## src/rtl/dmem_uart_tx_pkg.sv

```systemverilog
// Shared constants and types for the memory-mapped UART transmitter:
// register offsets, STATUS/CTRL bit positions and the serializer state enum.
package dmem_uart_tx_pkg;

    localparam logic [1:0] REG_TXDATA   = 2'd0;
    localparam logic [1:0] REG_STATUS   = 2'd1;
    localparam logic [1:0] REG_BAUD_DIV = 2'd2;
    localparam logic [1:0] REG_CTRL     = 2'd3;

    localparam int STAT_BUSY      = 0;
    localparam int STAT_EMPTY     = 1;
    localparam int STAT_FULL      = 2;
    localparam int STAT_OVERFLOW  = 3;
    localparam int STAT_COUNT_LSB = 8;

    localparam int CTRL_ENABLE = 0;
    localparam int CTRL_FLUSH  = 1;

    typedef enum logic [1:0] {
        IDLE,
        START,
        DATA,
        STOP
    } uart_tx_state_t;

endpackage

```

## src/rtl/dmem_uart_tx_fifo.sv

```systemverilog
// Byte FIFO feeding the UART serializer. A push while full only lands if a
// pop frees a slot on the same edge; flush drops every queued entry.
module sync_fifo #(
    parameter int DEPTH = 8,
    parameter int WIDTH = 8
) (
    input  logic                     clk,
    input  logic                     rst_n,
    input  logic                     push,
    input  logic                     pop,
    input  logic                     flush,
    input  logic [WIDTH-1:0]         din,
    output logic [WIDTH-1:0]         dout,
    output logic [$clog2(DEPTH):0]   count,
    output logic                     full,
    output logic                     empty
);
    localparam int AW = $clog2(DEPTH);
    localparam logic [AW:0] FULL_CNT = (AW+1)'(DEPTH);
    localparam logic [AW:0] ONE_CNT  = (AW+1)'(1);

    logic [WIDTH-1:0] mem [DEPTH];
    logic [AW-1:0]    wr_ptr;
    logic [AW-1:0]    rd_ptr;
    logic             do_push;
    logic             do_pop;

    assign empty   = (count == '0);
    assign full    = (count == FULL_CNT);
    assign do_pop  = pop && !empty;
    assign do_push = push && (!full || do_pop);
    assign dout    = mem[rd_ptr];

    always_ff @(posedge clk) begin
        if (do_push) mem[wr_ptr] <= din;
    end

    always_ff @(posedge clk or negedge rst_n) begin
        if (!rst_n) begin
            wr_ptr <= '0;
            rd_ptr <= '0;
            count  <= '0;
        end else if (flush) begin
            wr_ptr <= '0;
            rd_ptr <= '0;
            count  <= '0;
        end else begin
            if (do_push) wr_ptr <= wr_ptr + 1'b1;
            if (do_pop)  rd_ptr <= rd_ptr + 1'b1;
            case ({do_push, do_pop})
                2'b10:   count <= count + ONE_CNT;
                2'b01:   count <= count - ONE_CNT;
                default: count <= count;
            endcase
        end
    end

endmodule

```

## src/rtl/dmem_uart_tx.sv

```systemverilog
// Memory-mapped 8N1 UART transmitter on the data-memory bus. Stores to
// TXDATA queue bytes; the serializer drains them with a latched divisor.
module dmem_uart_tx
    import dmem_uart_tx_pkg::*;
#(
    parameter logic [31:0] BASE_ADDR   = 32'h0001_0000,
    parameter int          FIFO_DEPTH  = 8,
    parameter logic [15:0] DEFAULT_DIV = 16'd4
) (
    input  logic        clk,
    input  logic        rst_n,
    input  logic [31:0] dmem_addr,
    input  logic [31:0] dmem_wdata,
    input  logic        dmem_wen,
    input  logic [3:0]  dmem_wr_mask,
    output logic [31:0] dmem_rdata,
    output logic        tx,
    output logic        irq_empty
);
    localparam int CW = $clog2(FIFO_DEPTH) + 1;

    logic           hit, wr;
    logic [1:0]     sel;
    logic           fifo_push, fifo_pop, fifo_flush, fifo_full, fifo_empty;
    logic [7:0]     fifo_dout;
    logic [CW-1:0]  fifo_count;
    logic           overflow, enable, busy;
    logic [15:0]    baud_div, eff_div;

    uart_tx_state_t state, next_state;
    logic [15:0]    div_cnt, next_cnt, div_lat, next_div;
    logic [2:0]     bit_idx, next_bit;
    logic [7:0]     shreg, next_shreg;
    logic           next_tx, bit_end, start_frame;
    logic           unused_bits;

    assign hit        = (dmem_addr[31:4] == BASE_ADDR[31:4]);
    assign sel        = dmem_addr[3:2];
    assign wr         = hit && dmem_wen;
    assign fifo_push  = wr && (sel == REG_TXDATA) && dmem_wr_mask[0];
    assign fifo_flush = wr && (sel == REG_CTRL) && dmem_wr_mask[0] && dmem_wdata[CTRL_FLUSH];
    assign eff_div    = (baud_div == 16'd0) ? 16'd1 : baud_div;
    assign busy       = (state != IDLE);
    assign bit_end    = (div_cnt == div_lat - 16'd1);
    assign unused_bits = ^{dmem_addr[1:0], dmem_wdata[31:16], dmem_wr_mask[3:2]};

    sync_fifo #(.DEPTH(FIFO_DEPTH), .WIDTH(8)) u_fifo (
        .clk   (clk),
        .rst_n (rst_n),
        .push  (fifo_push),
        .pop   (fifo_pop),
        .flush (fifo_flush),
        .din   (dmem_wdata[7:0]),
        .dout  (fifo_dout),
        .count (fifo_count),
        .full  (fifo_full),
        .empty (fifo_empty)
    );

    // A push that coincides with a pop on a full FIFO still lands, so no overflow.
    always_ff @(posedge clk or negedge rst_n) begin
        if (!rst_n) begin
            overflow <= 1'b0;
            baud_div <= DEFAULT_DIV;
            enable   <= 1'b1;
        end else begin
            if (fifo_push && fifo_full && !fifo_pop)
                overflow <= 1'b1;
            else if (wr && sel == REG_STATUS && dmem_wr_mask[0] && dmem_wdata[STAT_OVERFLOW])
                overflow <= 1'b0;
            if (wr && sel == REG_BAUD_DIV) begin
                if (dmem_wr_mask[0]) baud_div[7:0]  <= dmem_wdata[7:0];
                if (dmem_wr_mask[1]) baud_div[15:8] <= dmem_wdata[15:8];
            end
            if (wr && sel == REG_CTRL && dmem_wr_mask[0])
                enable <= dmem_wdata[CTRL_ENABLE];
        end
    end

    always_comb begin
        dmem_rdata = '0;
        if (hit) begin
            case (sel)
                REG_STATUS: begin
                    dmem_rdata[STAT_BUSY]     = busy;
                    dmem_rdata[STAT_EMPTY]    = fifo_empty;
                    dmem_rdata[STAT_FULL]     = fifo_full;
                    dmem_rdata[STAT_OVERFLOW] = overflow;
                    dmem_rdata[STAT_COUNT_LSB +: 8] = 8'(fifo_count);
                end
                REG_BAUD_DIV: dmem_rdata[15:0] = baud_div;
                REG_CTRL:     dmem_rdata[CTRL_ENABLE] = enable;
                default:      dmem_rdata = '0;
            endcase
        end
    end

    always_ff @(posedge clk or negedge rst_n) begin
        if (!rst_n) begin
            state     <= IDLE;
            div_cnt   <= '0;
            div_lat   <= 16'd1;
            bit_idx   <= '0;
            shreg     <= '0;
            tx        <= 1'b1;
            irq_empty <= 1'b1;
        end else begin
            state     <= next_state;
            div_cnt   <= next_cnt;
            div_lat   <= next_div;
            bit_idx   <= next_bit;
            shreg     <= next_shreg;
            tx        <= next_tx;
            irq_empty <= fifo_empty && (state == IDLE);
        end
    end

    // Next tx is decided here so the line changes on the same edge as the state.
    always_comb begin
        next_state  = state;
        next_cnt    = div_cnt;
        next_div    = div_lat;
        next_bit    = bit_idx;
        next_shreg  = shreg;
        next_tx     = tx;
        start_frame = 1'b0;
        fifo_pop    = 1'b0;
        case (state)
            IDLE: begin
                next_tx = 1'b1;
                if (enable && !fifo_empty) start_frame = 1'b1;
            end
            START: begin
                if (bit_end) begin
                    next_state = DATA;
                    next_cnt   = '0;
                    next_bit   = '0;
                    next_tx    = shreg[0];
                end else begin
                    next_cnt = div_cnt + 16'd1;
                end
            end
            DATA: begin
                if (bit_end) begin
                    next_cnt = '0;
                    if (bit_idx == 3'd7) begin
                        next_state = STOP;
                        next_tx    = 1'b1;
                    end else begin
                        next_bit   = bit_idx + 3'd1;
                        next_shreg = {1'b0, shreg[7:1]};
                        next_tx    = shreg[1];
                    end
                end else begin
                    next_cnt = div_cnt + 16'd1;
                end
            end
            STOP: begin
                if (bit_end) begin
                    next_state = IDLE;
                    next_tx    = 1'b1;
                    if (enable && !fifo_empty) start_frame = 1'b1;
                end else begin
                    next_cnt = div_cnt + 16'd1;
                end
            end
            default: next_state = IDLE;
        endcase
        if (start_frame) begin
            fifo_pop   = 1'b1;
            next_shreg = fifo_dout;
            next_div   = eff_div;
            next_cnt   = '0;
            next_state = START;
            next_tx    = 1'b0;
        end
    end

endmodule

```

## config.mk

```make
export PLATFORM = ihp-sg13g2
export DESIGN_NAME = dmem_uart_tx
export DESIGN_NICKNAME = d
export VERILOG_FILES = /design/src/rtl/dmem_uart_tx_pkg.sv /design/src/rtl/dmem_uart_tx_fifo.sv /design/src/rtl/dmem_uart_tx.sv
export SDC_FILE = /design/constraint.sdc
export NUM_CORES = 1
export LEC_CHECK = 0
export ABC_AREA = 1
export CAP_MARGIN = 20
export CORE_AREA = 22 22 228 251
export CTS_BUF_LIST = sg13g2_buf_2 sg13g2_buf_4 sg13g2_buf_8
export DETAILED_ROUTE_END_ITERATION = 10
export DIE_AREA = 0 0 250 273
export DONT_BUFFER_PORTS = 1
export GPL_ROUTABILITY_DRIVEN = 0
export GPL_TIMING_DRIVEN = 0
export RECOVER_POWER = 25
export REMOVE_ABC_BUFFERS = 1
export SETUP_SLACK_MARGIN = 0.1
export SLEW_MARGIN = 20
export SYNTH_ARGS = -nofsm -noshare
export SYNTH_HDL_FRONTEND = slang
export SYNTH_SLANG_ARGS = --single-unit
```

## constraint.sdc

```tcl
create_clock -name clk -period 3.2 [get_ports clk]
set_input_delay 0.32 -clock clk [delete_from_list [all_inputs] [get_ports clk]]
set_output_delay 0.32 -clock clk [all_outputs]
set_load 0.03 [all_outputs]
```

== After elaboration in Yosys (flattened, before gate mapping) ==
Memories as Yosys holds them, arrays and structs flattened.
Index checks and enable logic that the tools add are counted.

* Reduce and logical (&&, ||, !) cells: 42
* Equality and inequality tests: 21
* Add/sub/neg operators: 7
* Mux-type cells: 44

{| class="wikitable"
|+ Operators with widths
! kind !! number
|-
| 16-bit two-way mux || 5
|-
| 8-bit two-way mux || 4
|-
| 16-bit case mux with 2 select lines || 1
|-
| 28-bit by 13-bit equality test with 1-bit output, second input constant || 1
|-
| 3-bit two-way mux || 7
|-
| 16-bit by 1-bit adder with 16-bit output, second input constant || 1
|-
| 16-bit equality test || 1
|-
| 1-bit logical AND || 16
|-
| 16-bit zero test || 1
|-
| 8-bit case mux with 2 select lines || 1
|-
| 16-bit by 1-bit subtractor with 16-bit output, second input constant || 1
|-
| 3-bit != test, second input constant || 5
|-
| 2-bit nonzero test || 7
|-
| 1-bit two-way mux || 12
|-
| 3-bit case mux with 2 select lines || 2
|-
| 2-bit equality test, second input constant || 5
|-
| 2-bit two-way mux || 5
|-
| 3-bit by 1-bit adder with 3-bit output, second input constant || 3
|-
| 4-bit two-way mux || 2
|-
| 2-bit != test, second input constant || 4
|-
| 4-bit case mux with 2 select lines || 1
|-
| 2-bit by 1-bit equality test with 1-bit output, second input constant || 3
|-
| 2-bit case mux with 3 select lines || 1
|-
| 2-bit AND reduction || 3
|-
| other kinds (17) || 22
|}

* Output and inout port bits: 34
* RAM bits: 64
* Input bits: 71
* Memories: 1
* Register bits after elaboration: 75
* Logic and storage cells: 129

{| class="wikitable"
|+ Memories
! name !! depth !! width !! rd ports !! clocked after memory_dff !! write ports !! line !! RTL
|-
| u_fifo.mem || 8 || 8 || 1 || 0 || 1 || dmem_uart_tx_fifo.sv:22 || <nowiki>logic [WIDTH-1:0] mem [DEPTH];</nowiki>
|}

== Logic depth before layout (Yosys ltp) ==
Gate-level depths: netlist of the first run.

* Depth in word-level cells: 13
* Mapped depth: 30
* Mapped depth without buffers: 27

== Modules after synthesis ==
A second synthesis of the first run with hierarchy kept.

* Cells, all modules: 943
* Area, all modules: 13792.7 µm²

{| class="wikitable"
|+ Modules (own cells, without submodules)
! module !! seq. area each (µm²) !! area each (µm²) !! cells an instance !! instances
|-
| dmem_uart_tx || 3184.3 || 7193.8 || 515 || 1
|-
| sync_fifo || 3625.2 || 6598.9 || 428 || 1
|}

== Least setup slack after synthesis of the first run ==
OpenSTA, ideal clock, no wires.

* Path kind: reg2reg
* Start point: register div_lat[0]
* End point: memory u_fifo.mem[1][1]
* Cell stages (with the launch flop): 26
* Data arrival time: 2.121 ns
* Clock period less this slack: 2.250 ns
* Setup slack: 0.950 ns
* Data required time: 3.072 ns
* Cells stage by stage: dfrbpq_1 -> inv_2 -> nor3_2 -> nand4_1 -> buf_4 -> nor3_2 -> nand3_1 -> nor2_2 -> nand3_1 -> nand2_1 -> nand2_1 -> nand2_1 -> nand3_1 -> nor2b_2 -> nand2_2 -> nand2_2 -> buf_8 -> nand2_2 -> buf_4 -> nand2_2 -> nand2_2 -> nor2_2 -> nand3_1 -> buf_2 -> buf_4 -> o21ai_1

* Cells in the longest elaborated chain, start to end: 10

{| class="wikitable"
|+ RTL lines
! element !! line !! RTL
|-
| from (decl) || dmem_uart_tx.sv:31 || <nowiki>logic [15:0] div_cnt, next_cnt, div_lat, next_div;</nowiki>
|-
| from (signal assigned) || dmem_uart_tx.sv:110 || <nowiki>div_lat <= next_div;</nowiki>
|-
| 16-bit by 1-bit subtractor with 16-bit output || dmem_uart_tx.sv:44 || <nowiki>assign bit_end = (div_cnt == div_lat - 16'd1);</nowiki>
|-
| 16-bit equality test || dmem_uart_tx.sv:44 ||
|-
| 1-bit two-way mux || dmem_uart_tx.sv:159 || <nowiki>if (bit_end) begin</nowiki>
|-
| 1-bit case mux with 2 select lines || dmem_uart_tx.sv:128 || <nowiki>case (state)</nowiki>
|-
| 1-bit two-way mux || dmem_uart_tx.sv:169 || <nowiki>if (start_frame) begin</nowiki>
|-
| 1-bit logical AND || dmem_uart_tx_fifo.sv:30 || <nowiki>assign do_pop = pop && !empty;</nowiki>
|-
| 1-bit logical OR || dmem_uart_tx_fifo.sv:31 || <nowiki>assign do_push = push && (!full || do_pop);</nowiki>
|-
| 1-bit logical AND || dmem_uart_tx_fifo.sv:31 ||
|-
| 1-bit two-way mux || dmem_uart_tx_fifo.sv:35 || <nowiki>if (do_push) mem[wr_ptr] <= din;</nowiki>
|-
| 1-bit two-way mux (implied by the code) || dmem_uart_tx_fifo.sv:35 ||
|-
| to (decl) || dmem_uart_tx_fifo.sv:22 ||
|}

No other way between the ends.

== Worst setup path after layout of the first run ==
* Start point: register div_lat[0]
* End point: memory u_fifo.mem[7][4]

The elaborated chain is that of the path after synthesis.

==> results of run 1 <==
==> layout make-up <==
class	instances	area, um^2
fillers	3076	31400
clock inverters	11	59.9
multi-input cells	605	5420
flip-flops and latches	139	6810
repair buffers	77	670
inverters	105	577
tie cells	80	581
clock buffers	49	1160
==> routing by layer <==
metal | global-route usage | up-vias | wire [um]
Metal5 | 0 | - | 5
Metal1 | - | 3310 | -
Metal3 | 0.0846 | 180 | 12000
Metal4 | 0.000519 | 3 | 1320
Metal2 | 0.145 | 2941 | 15200
==> repair_timing <==
item / CTS / global route
endpoints found under the setup margin: 78 / 77
resized for setup: 15 / 16
pin swaps: 3 / 9
setup buffers: 11 / 8
cloned: 0 / 0
==> placed cells by master (no fill, tap or decap), drive strengths merged <==
cell type and count:
dfrbpq 139, a22oi 13, or4 4, tiehi 64, a221oi 1, nand3 55, nand2 176, xnor2 17
or2 1, nand4 8, buf 126, nand2b 22, o21ai 142, nor4 7, nor2 70, tielo 16
and2 2, a21o 6, a21oi 32, nand3b 6, nor3 29, mux2 8, nor2b 6, inv 116
==> how the worst min path moves through the flow <==
stage	slack (ns)	endpoint	start	cells past startpoint
after floorplan	0.27	u_fifo.mem[0][0]$_DFFE_PP_	u_fifo.mem[0][0]$_DFFE_PP_	2
after global placement	0.28	u_fifo.mem[4][0]$_DFFE_PP_	u_fifo.mem[4][0]$_DFFE_PP_	2
after detailed placement	0.28	u_fifo.mem[4][7]$_DFFE_PP_	u_fifo.mem[4][7]$_DFFE_PP_	2
after CTS	0.08	enable$_DFFE_PN1P_	dmem_wdata[0]	1
after global routing	0.08	baud_div[2]$_DFFE_PN1P_	dmem_wdata[2]	1
final	0.1	enable$_DFFE_PN1P_	dmem_wdata[0]	1
==> stage by stage <==
stage | util | worst slack (ns)
final | 0.327 | 0.335
after global routing | 0.327 | 0.0849
after CTS | 0.324 | 0.113
after detailed placement | 0.295 | -0.479
after global placement | 0.286 | -0.700
after floorplan | - | 0.326
==> kinds of logic (layout without fill, tap and decap cells) <==
| kind of cell | count (synthesis) | in the layout | synth area share |
|---|---|---|---|
| simple gates | 386 | 386 | 0.241 |
| buf+inv | 161 | 242 | 0.0801 |
| xor+xnor | 17 | 17 | 0.0186 |
| other cells | 2 | 80 | 0.00109 |
| mux | 8 | 8 | 0.0109 |
| compound gates | 194 | 194 | 0.136 |
| flops | 139 | 139 | 0.512 |
==> registers in the layout, summed over array words and instances (netlist names) <==
register       flops
tx                 1
div_cnt           16
u_fifo.rd_ptr      3
u_fifo.mem        64
baud_div          16
overflow           1
irq_empty          1
bit_idx            3
u_fifo.count       4
enable             1
u_fifo.wr_ptr      3
div_lat           16
state              2
shreg              8
==> worst max-delay path, cell delays in order, from the launching register on <==
cell	delay [ns]
dfrbpq_2	0.19
inv_2	0.04
nor3_2	0.11
nand4_1	0.17
nor3_2	0.15
nand3_1	0.16
buf_1	0.11
nor3_2	0.08
nand3_1	0.13
nand2_1	0.07
nand2_1	0.05
nand2_1	0.04
nand2_2	0.06
nor2b_2	0.06
nand2_2	0.07
nand2_2	0.06
buf_8	0.09
nand2_2	0.04
buf_4	0.09
buf_8	0.09
buf_8	0.09
nand2_2	0.05
nand2_2	0.11
nor3_2	0.16
nand2_2	0.10
buf_2	0.14
buf_4	0.12
o21ai_1	0.09
==> power by group <==
part,internal [mW],total [mW],switching (mW)
sequential,2.39,2.41,0.0208
combinational,0.0920,0.297,0.205
clock,1.13,1.71,0.581
total,3.61,4.42,0.807
==> cells in the mapped netlist, types with 2 or more instances <==
library cell / n
a21o_1: 6
a21oi_1: 32
a22oi_1: 13
and2_1: 2
buf_1: 39
buf_2: 9
buf_4: 7
dfrbpq_1: 139
inv_1: 103
inv_2: 2
mux2_1: 8
nand2_1: 167
nand2_2: 9
nand2b_1: 22
nand3_1: 55
nand3b_1: 6
nand4_1: 8
nor2_1: 67
nor2_2: 3
nor2b_1: 4
nor2b_2: 2
nor3_1: 25
nor3_2: 4
nor4_1: 7
o21ai_1: 142
or4_1: 4
xnor2_1: 17
==> impl_metrics.json, run 1 <==
{
  "synth_cell_types": 32,
  "crit_required_ns": 3.37,
  "crit_arrival_ns": 3.03,
  "yosys_warnings": 1,
  "detail-route-antenna-nets": 0,
  "status": "finished with violations",
  "yosysTopAreaCell": "dfrbpq_1",
  "relSlewSlack": 0.753,
  "synth_area_leaders": "dfrbpq_1 51%, o21ai_1 9.7%, nand2_1 9.1%",
  "fp-row-count": 60,
  "grt_overflow": 0,
  "slew_viol_final": 0,
  "drv_fanout": 1,
  "grt_pass1_wl_mm": 43.0,
  "r2r_setup_slack_ns": 0.33,
  "r2r-start": "div_lat[0]$_DFFE_PN1P_",
  "crit_type": "reg2reg",
  "power_density_nw_per_um2": 289,
  "clk_latency_ns": 0.31,
  "fmax_mhz": 349,
  "fp.dieW_um": 250,
  "numCtsBuffers": 49,
  "crit_start": "div_lat[0]$_DFFE_PN1P_",
  "cts_tree": "done",
  "hold_violations": 0,
  "cts.sinks": 139,
  "ys_ff_latch": 139,
  "synth_cells": 907,
  "setup.worst_path.end": "u_fifo.mem[7][4]$_DFFE_PP_",
  "route.detailed.drc": 0,
  "endpoint_kind": "flip-flop",
  "synth.top_cell.area_share": 0.512,
  "violations": "fanout limit",
  "syn_to_final_growth_pct": 14.8,
  "synth_seq_area_share": 0.512,
  "fin_crit_sh": 0.895,
  "path_clk_slew_ns": 0.03,
  "start_kind": "flip-flop",
  "dpl.hpwl_mm": 21.6,
  "final_area_um2": 15300,
  "placedInstanceArea_um2": 13800,
  "hold_buffers": 0,
  "critPathMaxFanout": 8,
  "clock_skew_ns": 0.00887,
  "layout-drive-gt1-share": 0.0835,
  "setup_viol": 0,
  "cap_viol_max_count": 0,
  "taps": 0,
  "grt_max_degree": 76,
  "synthFlopType": "dfrbpq_1",
  "diodes": 0,
  "tightest_slew_ns": 0.619,
  "hold_class": "in2reg",
  "dp_cells": 987,
  "synthesis.area_um2": 13300,
  "io_pins": 105,
  "route.detailed.wl_per_inst_um": 26.7,
  "core-area_um2": 46700,
  "die_h_um": 273,
  "antenna_found_initial": 0,
  "port_buffers": 0,
  "die-area_um2": 68300,
  "clockRootBuffer": "buf_8",
  "worst-r2r-cell-count": 27,
  "grt_pass1_vias": 6239,
  "power.total_mw": 4.42,
  "final_cell_count_no_fill": 1066,
  "rsz0062_at_grt": "false",
  "tns_ns": 0,
  "r2r_end": "u_fifo.mem[7][4]$_DFFE_PP_",
  "initial_core_util": 0.285,
  "vias": 6434,
  "syn_area_per_cell_um2": 14.7,
  "drt_first_iter_violations": 423,
  "cts_buffer_depth": 3,
  "dr.pass1.iters": 5,
  "whs_ns": 0.0967,
  "p_leak_nw": 2020,
  "nNetsFinal": 1128,
  "ir_worst_vdd_mv": 4.07,
  "h-tree-depth": 5,
  "routed_wl_mm": 28.5,
  "post-route-min-period_ns": 2.87,
  "gr-usage-all-layers": 0.0559,
  "viasPerCell": 6.04
}
Note: power is estimated with default switching activity, not from simulation.
==> run 2: changes to the inputs <==
==> constraint.sdc (replaced) <==
create_clock -name clk -period 2.9 [get_ports clk]
set_input_delay 0.725 -clock clk [delete_from_list [all_inputs] [get_ports clk]]
set_output_delay 0.725 -clock clk [all_outputs]
set_load 0.03 [all_outputs]
==> impl_metrics.json, run 2 (synthesized netlist as in run 1, its figures left out) <==
{
  "status": "finished with violations",
  "violations": "fanout limit",
  "cp.depth": 32,
  "p_leak_nw": 2000,
  "fin_crit_sh": 0.966,
  "syn_to_final_growth_pct": 21.2,
  "crit_type": "reg2reg",
  "route.detailed.wl_per_inst_um": 26.9,
  "power.total_mw": 4.90,
  "hold_class": "reg2reg",
  "antenna_found_initial": 0,
  "slew_viol_final": 0,
  "taps": 0,
  "hold_violations": 0,
  "regMostFlops": "u_fifo.mem",
  "largest_reg_flops": 64,
  "fin_util": 0.345,
  "clk_latency_ns": 0.31,
  "fin_ws_ns": 0.0987,
  "io_pins": 105,
  "layout-drive-gt1-share": 0.127,
  "dr.pass1.iters": 4,
  "port_buffers": 0,
  "detail-route-antenna-nets": 0,
  "start_kind": "flip-flop",
  "crit_path_frequent_cell": "buf_1",
  "dpl.hpwl_mm": 21.6,
  "power_density_nw_per_um2": 304,
  "cts_buffer_depth": 3,
  "r2r_setup_slack_ns": 0.1,
  "crit_arrival_ns": 2.98,
  "cp_slowest_stage_delay_ns": 0.19,
  "die_h_um": 273,
  "drt_first_iter_violations": 475,
  "routed_wl_mm": 29.8,
  "clock_skew_ns": 0.00750,
  "r2r_end": "u_fifo.wr_ptr[0]$_DFFE_PN0P_",
  "relSlewSlack": 0.750,
  "holdPathEnd": "u_fifo.mem[0][6]$_DFFE_PP_",
  "numCtsBuffers": 49,
  "layout_commonest_cell": "nand2_1",
  "nNetsFinal": 1169,
  "critPathMaxFanout": 4,
  "mostFrequentLayoutCells": "158 x nand2_1, 142 x o21ai_1, 137 x dfrbpq_1",
  "final_area_um2": 16100,
  "cts_tree": "done",
  "initial_core_util": 0.285,
  "drv_fanout": 1,
  "tightest_slew_ns": 0.626,
  "r2r-start": "div_lat[0]$_DFFE_PN1P_",
  "slowest_stage": "dfrbpq_2",
  "gr-usage-all-layers": 0.0569,
  "fp-row-count": 60,
  "placedInstanceArea_um2": 13800,
  "ir_worst_vdd_mv": 4.28,
  "whs_path_depth": 2,
  "fp.dieW_um": 250,
  "grt_overflow": 0,
  "h-tree-depth": 5,
  "clockRootBuffer": "buf_8",
  "final_cell_count_no_fill": 1107,
  "cp_num_buf_inv": 14,
  "setup_viol": 0,
  "crit_required_ns": 3.08,
  "viasPerCell": 6.03,
  "route.detailed.drc": 0,
  "dp_cells": 987,
  "path_clk_slew_ns": 0.02,
  "whs_ns": 0.285,
  "fmax_mhz": 357,
  "die-area_um2": 68300,
  "post-route-min-period_ns": 2.80,
  "tns_ns": 0,
  "cts.sinks": 139,
  "worst-r2r-cell-count": 32,
  "crit_family": "simple AND/OR/NAND/NOR gates",
  "grt_max_degree": 76,
  "diodes": 0,
  "cap_viol_max_count": 0,
  "vias": 6672,
  "core-area_um2": 46700,
  "grt_pass1_wl_mm": 43.7,
  "hp-start": "u_fifo.mem[0][6]$_DFFE_PP_",
  "grt_pass1_vias": 6309,
  "rsz0062_at_grt": "true",
  "pre_cts_ws_ns": -0.779,
  "endpoint_kind": "flip-flop"
}
==> run 2: worst reg2reg max path, delay by kind of cell, from the launching register on <==
kind                   cells  stage delay, ns
AND/OR/NAND/NOR           17            1.33
flip-flops                 1            0.19
buffers and inverters     14            1.07
XOR/XNOR                   1            0.09
==> run 2: worst max path at each step <==
stage                              endpoint                    from
2_1_floorplan    u_fifo.mem[2][0]$_DFFE_PP_  div_lat[0]$_DFFE_PN1P_
6_report       u_fifo.wr_ptr[0]$_DFFE_PN0P_  div_lat[0]$_DFFE_PN1P_
4_1_cts                       dmem_rdata[5]           dmem_addr[14]
3_5_place_dp     u_fifo.mem[4][7]$_DFFE_PP_  div_lat[0]$_DFFE_PN1P_
3_3_place_gp     u_fifo.mem[0][6]$_DFFE_PP_  div_lat[0]$_DFFE_PN1P_
5_1_grt        u_fifo.wr_ptr[0]$_DFFE_PN0P_  div_lat[0]$_DFFE_PN1P_
==> run 2: final cells by class <==
class | count | area (um^2)
Tie cell | 80 | 581
Timing Repair Buffer | 118 | 1390
Fill cell | 2991 | 30600
Inverter | 105 | 582
Multi-Input combinational cell | 605 | 5540
Clock inverter | 11 | 59.9
Sequential cell | 139 | 6810
Clock buffer | 49 | 1160
==> run 2: report_power, final <==
group / internal, mW / switching [mW]
clock network: 1.25 / 0.647
logic: 0.109 / 0.235
registers: 2.63 / 0.0237
total: 3.99 / 0.906
==> run 2: what timing repair did <==
item | CTS | global route
hold buffers | 0 | 0
endpoints found under the hold margin | 0 | 0
resized for setup | 47 | 61
gates cloned | 0 | 0
pin swaps | 11 | 21
setup buffers | 24 | 36
setup endpoints to repair | 106 | 93
==> run 2: per-layer routing <==
layer | up-vias | wire [um] | global-route usage
Metal5 | - | 7 | 0
Metal1 | 3388 | - | -
Metal2 | 3059 | 16200 | 0.150
Metal3 | 223 | 12100 | 0.0844
Metal4 | 2 | 1570 | 0.00110
==> run 3: changes to the inputs <==
--- a/config.mk
+++ b/config.mk
@@ -8,7 +8,6 @@
 export ABC_AREA = 1
 export CAP_MARGIN = 20
 export CORE_AREA = 22 22 228 251
-export CTS_BUF_LIST = sg13g2_buf_2 sg13g2_buf_4 sg13g2_buf_8
 export DETAILED_ROUTE_END_ITERATION = 10
 export DIE_AREA = 0 0 250 273
 export DONT_BUFFER_PORTS = 1
==> impl_metrics.json, run 3 (synthesized netlist as in run 1, its figures left out) <==
{
  "cap_viol_max_count": 0,
  "path_clk_slew_ns": 0.03,
  "crit_required_ns": 3.13,
  "antenna_found_initial": 0,
  "clk_latency_ns": 0.37,
  "cts_buffer_depth": 3,
  "slowest_stage": "nand3_1",
  "routed_wl_mm": 30.1,
  "wl_metal3_mm": 12.1,
  "numCtsBuffers": 49,
  "clock_skew_ns": 0.00440,
  "vias": 6693,
  "dr.pass1.iters": 4,
  "detail-route-antenna-nets": 0,
  "route.detailed.drc": 0,
  "endpoint_kind": "flip-flop",
  "diodes": 0,
  "grt_max_degree": 76,
  "initial_core_util": 0.285,
  "io_pins": 105,
  "crit_family": "simple AND/OR/NAND/NOR gates",
  "port_buffers": 0,
  "crit_type": "reg2reg",
  "fmax_mhz": 354,
  "viasPerCell": 6.01,
  "cp_num_buf_inv": 9,
  "die_h_um": 273,
  "grt_overflow": 0,
  "tightest_slew_ns": 0.625,
  "critPathMaxFanout": 5,
  "hold_violations": 0,
  "taps": 0,
  "metal2Wirelength_mm": 16.5,
  "grt_pass1_wl_mm": 44.3,
  "core-area_um2": 46700,
  "drt_first_iter_violations": 501,
  "start_kind": "flip-flop",
  "hold_class": "reg2reg",
  "drv_fanout": 1,
  "largest_reg_flops": 64,
  "cp_slowest_stage_delay_ns": 0.21,
  "metal4_length_mm": 1.45,
  "power_density_nw_per_um2": 326,
  "power.total_mw": 5.40,
  "gr-usage-all-layers": 0.0577,
  "rsz0062_at_grt": "true",
  "nNetsFinal": 1176,
  "cts.sinks": 139,
  "status": "finished with violations",
  "setup_viol": 0,
  "fp-row-count": 60,
  "ir_worst_vdd_mv": 6.28,
  "h-tree-depth": 5,
  "clockRootBuffer": "buf_8",
  "syn_to_final_growth_pct": 24.5,
  "die-area_um2": 68300,
  "crit_path_frequent_cell": "nand2_2",
  "crit_arrival_ns": 3.05,
  "violations": "fanout limit",
  "mostFrequentLayoutCells": "156 x nand2_1, 142 x o21ai_1, 136 x dfrbpq_1",
  "layout_commonest_cell": "nand2_1",
  "slew_viol_final": 0,
  "fin_crit_sh": 0.973,
  "layout-drive-gt1-share": 0.138,
  "relSlewSlack": 0.751,
  "route.detailed.wl_per_inst_um": 27.0,
  "fin_util": 0.354,
  "fp.dieW_um": 250,
  "post-route-min-period_ns": 2.82,
  "grt_pass1_vias": 6344,
  "dpl.hpwl_mm": 21.6,
  "p_leak_nw": 1980,
  "cts_tree": "done",
  "regMostFlops": "u_fifo.mem"
}
==> run 3: final timing paths <==
check	startpoint	end	slack, ns	depth (start not counted)
setup / recovery	div_lat[0]$_DFFE_PN1P_	u_fifo.mem[1][3]$_DFFE_PP_	0.08	28
hold reg to reg	u_fifo.mem[4][7]$_DFFE_PP_	u_fifo.mem[4][7]$_DFFE_PP_	0.28	2
hold / removal	u_fifo.mem[4][7]$_DFFE_PP_	u_fifo.mem[4][7]$_DFFE_PP_	0.28	2
min in group asynchronous	rst_n	baud_div[12]$_DFFE_PN0P_	0.46	0
max in group asynchronous	rst_n	div_cnt[3]$_DFFE_PN0P_	2.36	0
setup reg to reg	div_lat[0]$_DFFE_PN1P_	u_fifo.mem[1][3]$_DFFE_PP_	0.08	28
==> run 3: per-stage QoR <==
stage / setup WS (ns) / cells / TNS (ns) / hold slack (ns) / cell area [um^2]
floorplan: 0.0257 / 929 / 0 / 0.266 / 13400
finish: 0.0779 / 1114 / 0 / 0.284 / 16600
global placement: -1.00 / 929 / -56.29 / 0.277 / 13400
detailed placement: -0.779 / 987 / -44.40 / 0.281 / 13800
CTS: 0.0825 / 1080 / 0 / 0.290 / 15800
global route: -0.142 / 1114 / -1.12 / 0.299 / 16600
==> run 3: layout make-up <==
| class | count | area [um^2] |
|---|---|---|
| Inverter | 105 | 581 |
| Tie cell | 80 | 581 |
| Sequential cell | 139 | 6810 |
| Multi-Input combinational cell | 605 | 5560 |
| Timing Repair Buffer | 125 | 1450 |
| Clock inverter | 11 | 59.9 |
| Clock buffer | 49 | 1500 |
| Fill cell | 2974 | 30100 |
==> run 3: tightest hold or removal path, cell delays in order (launching register included) <==
cell      delay [ns]
dfrbpq_1        0.17
nand2_1         0.04
o21ai_1         0.04
==> run 3: power by group <==
group / total (mW) / internal [mW] / switching [mW]
Sequential: 2.66 / 2.63 / 0.0237
Clock: 2.37 / 1.65 / 0.720
Combinational: 0.374 / 0.128 / 0.246
==> run 3: metal layers <==
layer | vias up | share of wire | global-route usage
Metal4 | 0 | 0.048 | 0.000324
Metal5 | - | 0 | 0
Metal2 | 3072 | 0.55 | 0.155
Metal3 | 212 | 0.40 | 0.0838
Metal1 | 3409 | - | -
==> run 3: repair_timing <==
action | CTS | global route
gates resized for setup | 42 | 79
setup endpoints to repair | 106 | 94
pin swaps | 11 | 22
setup buffers | 33 | 34
hold buffers | 0 | 0
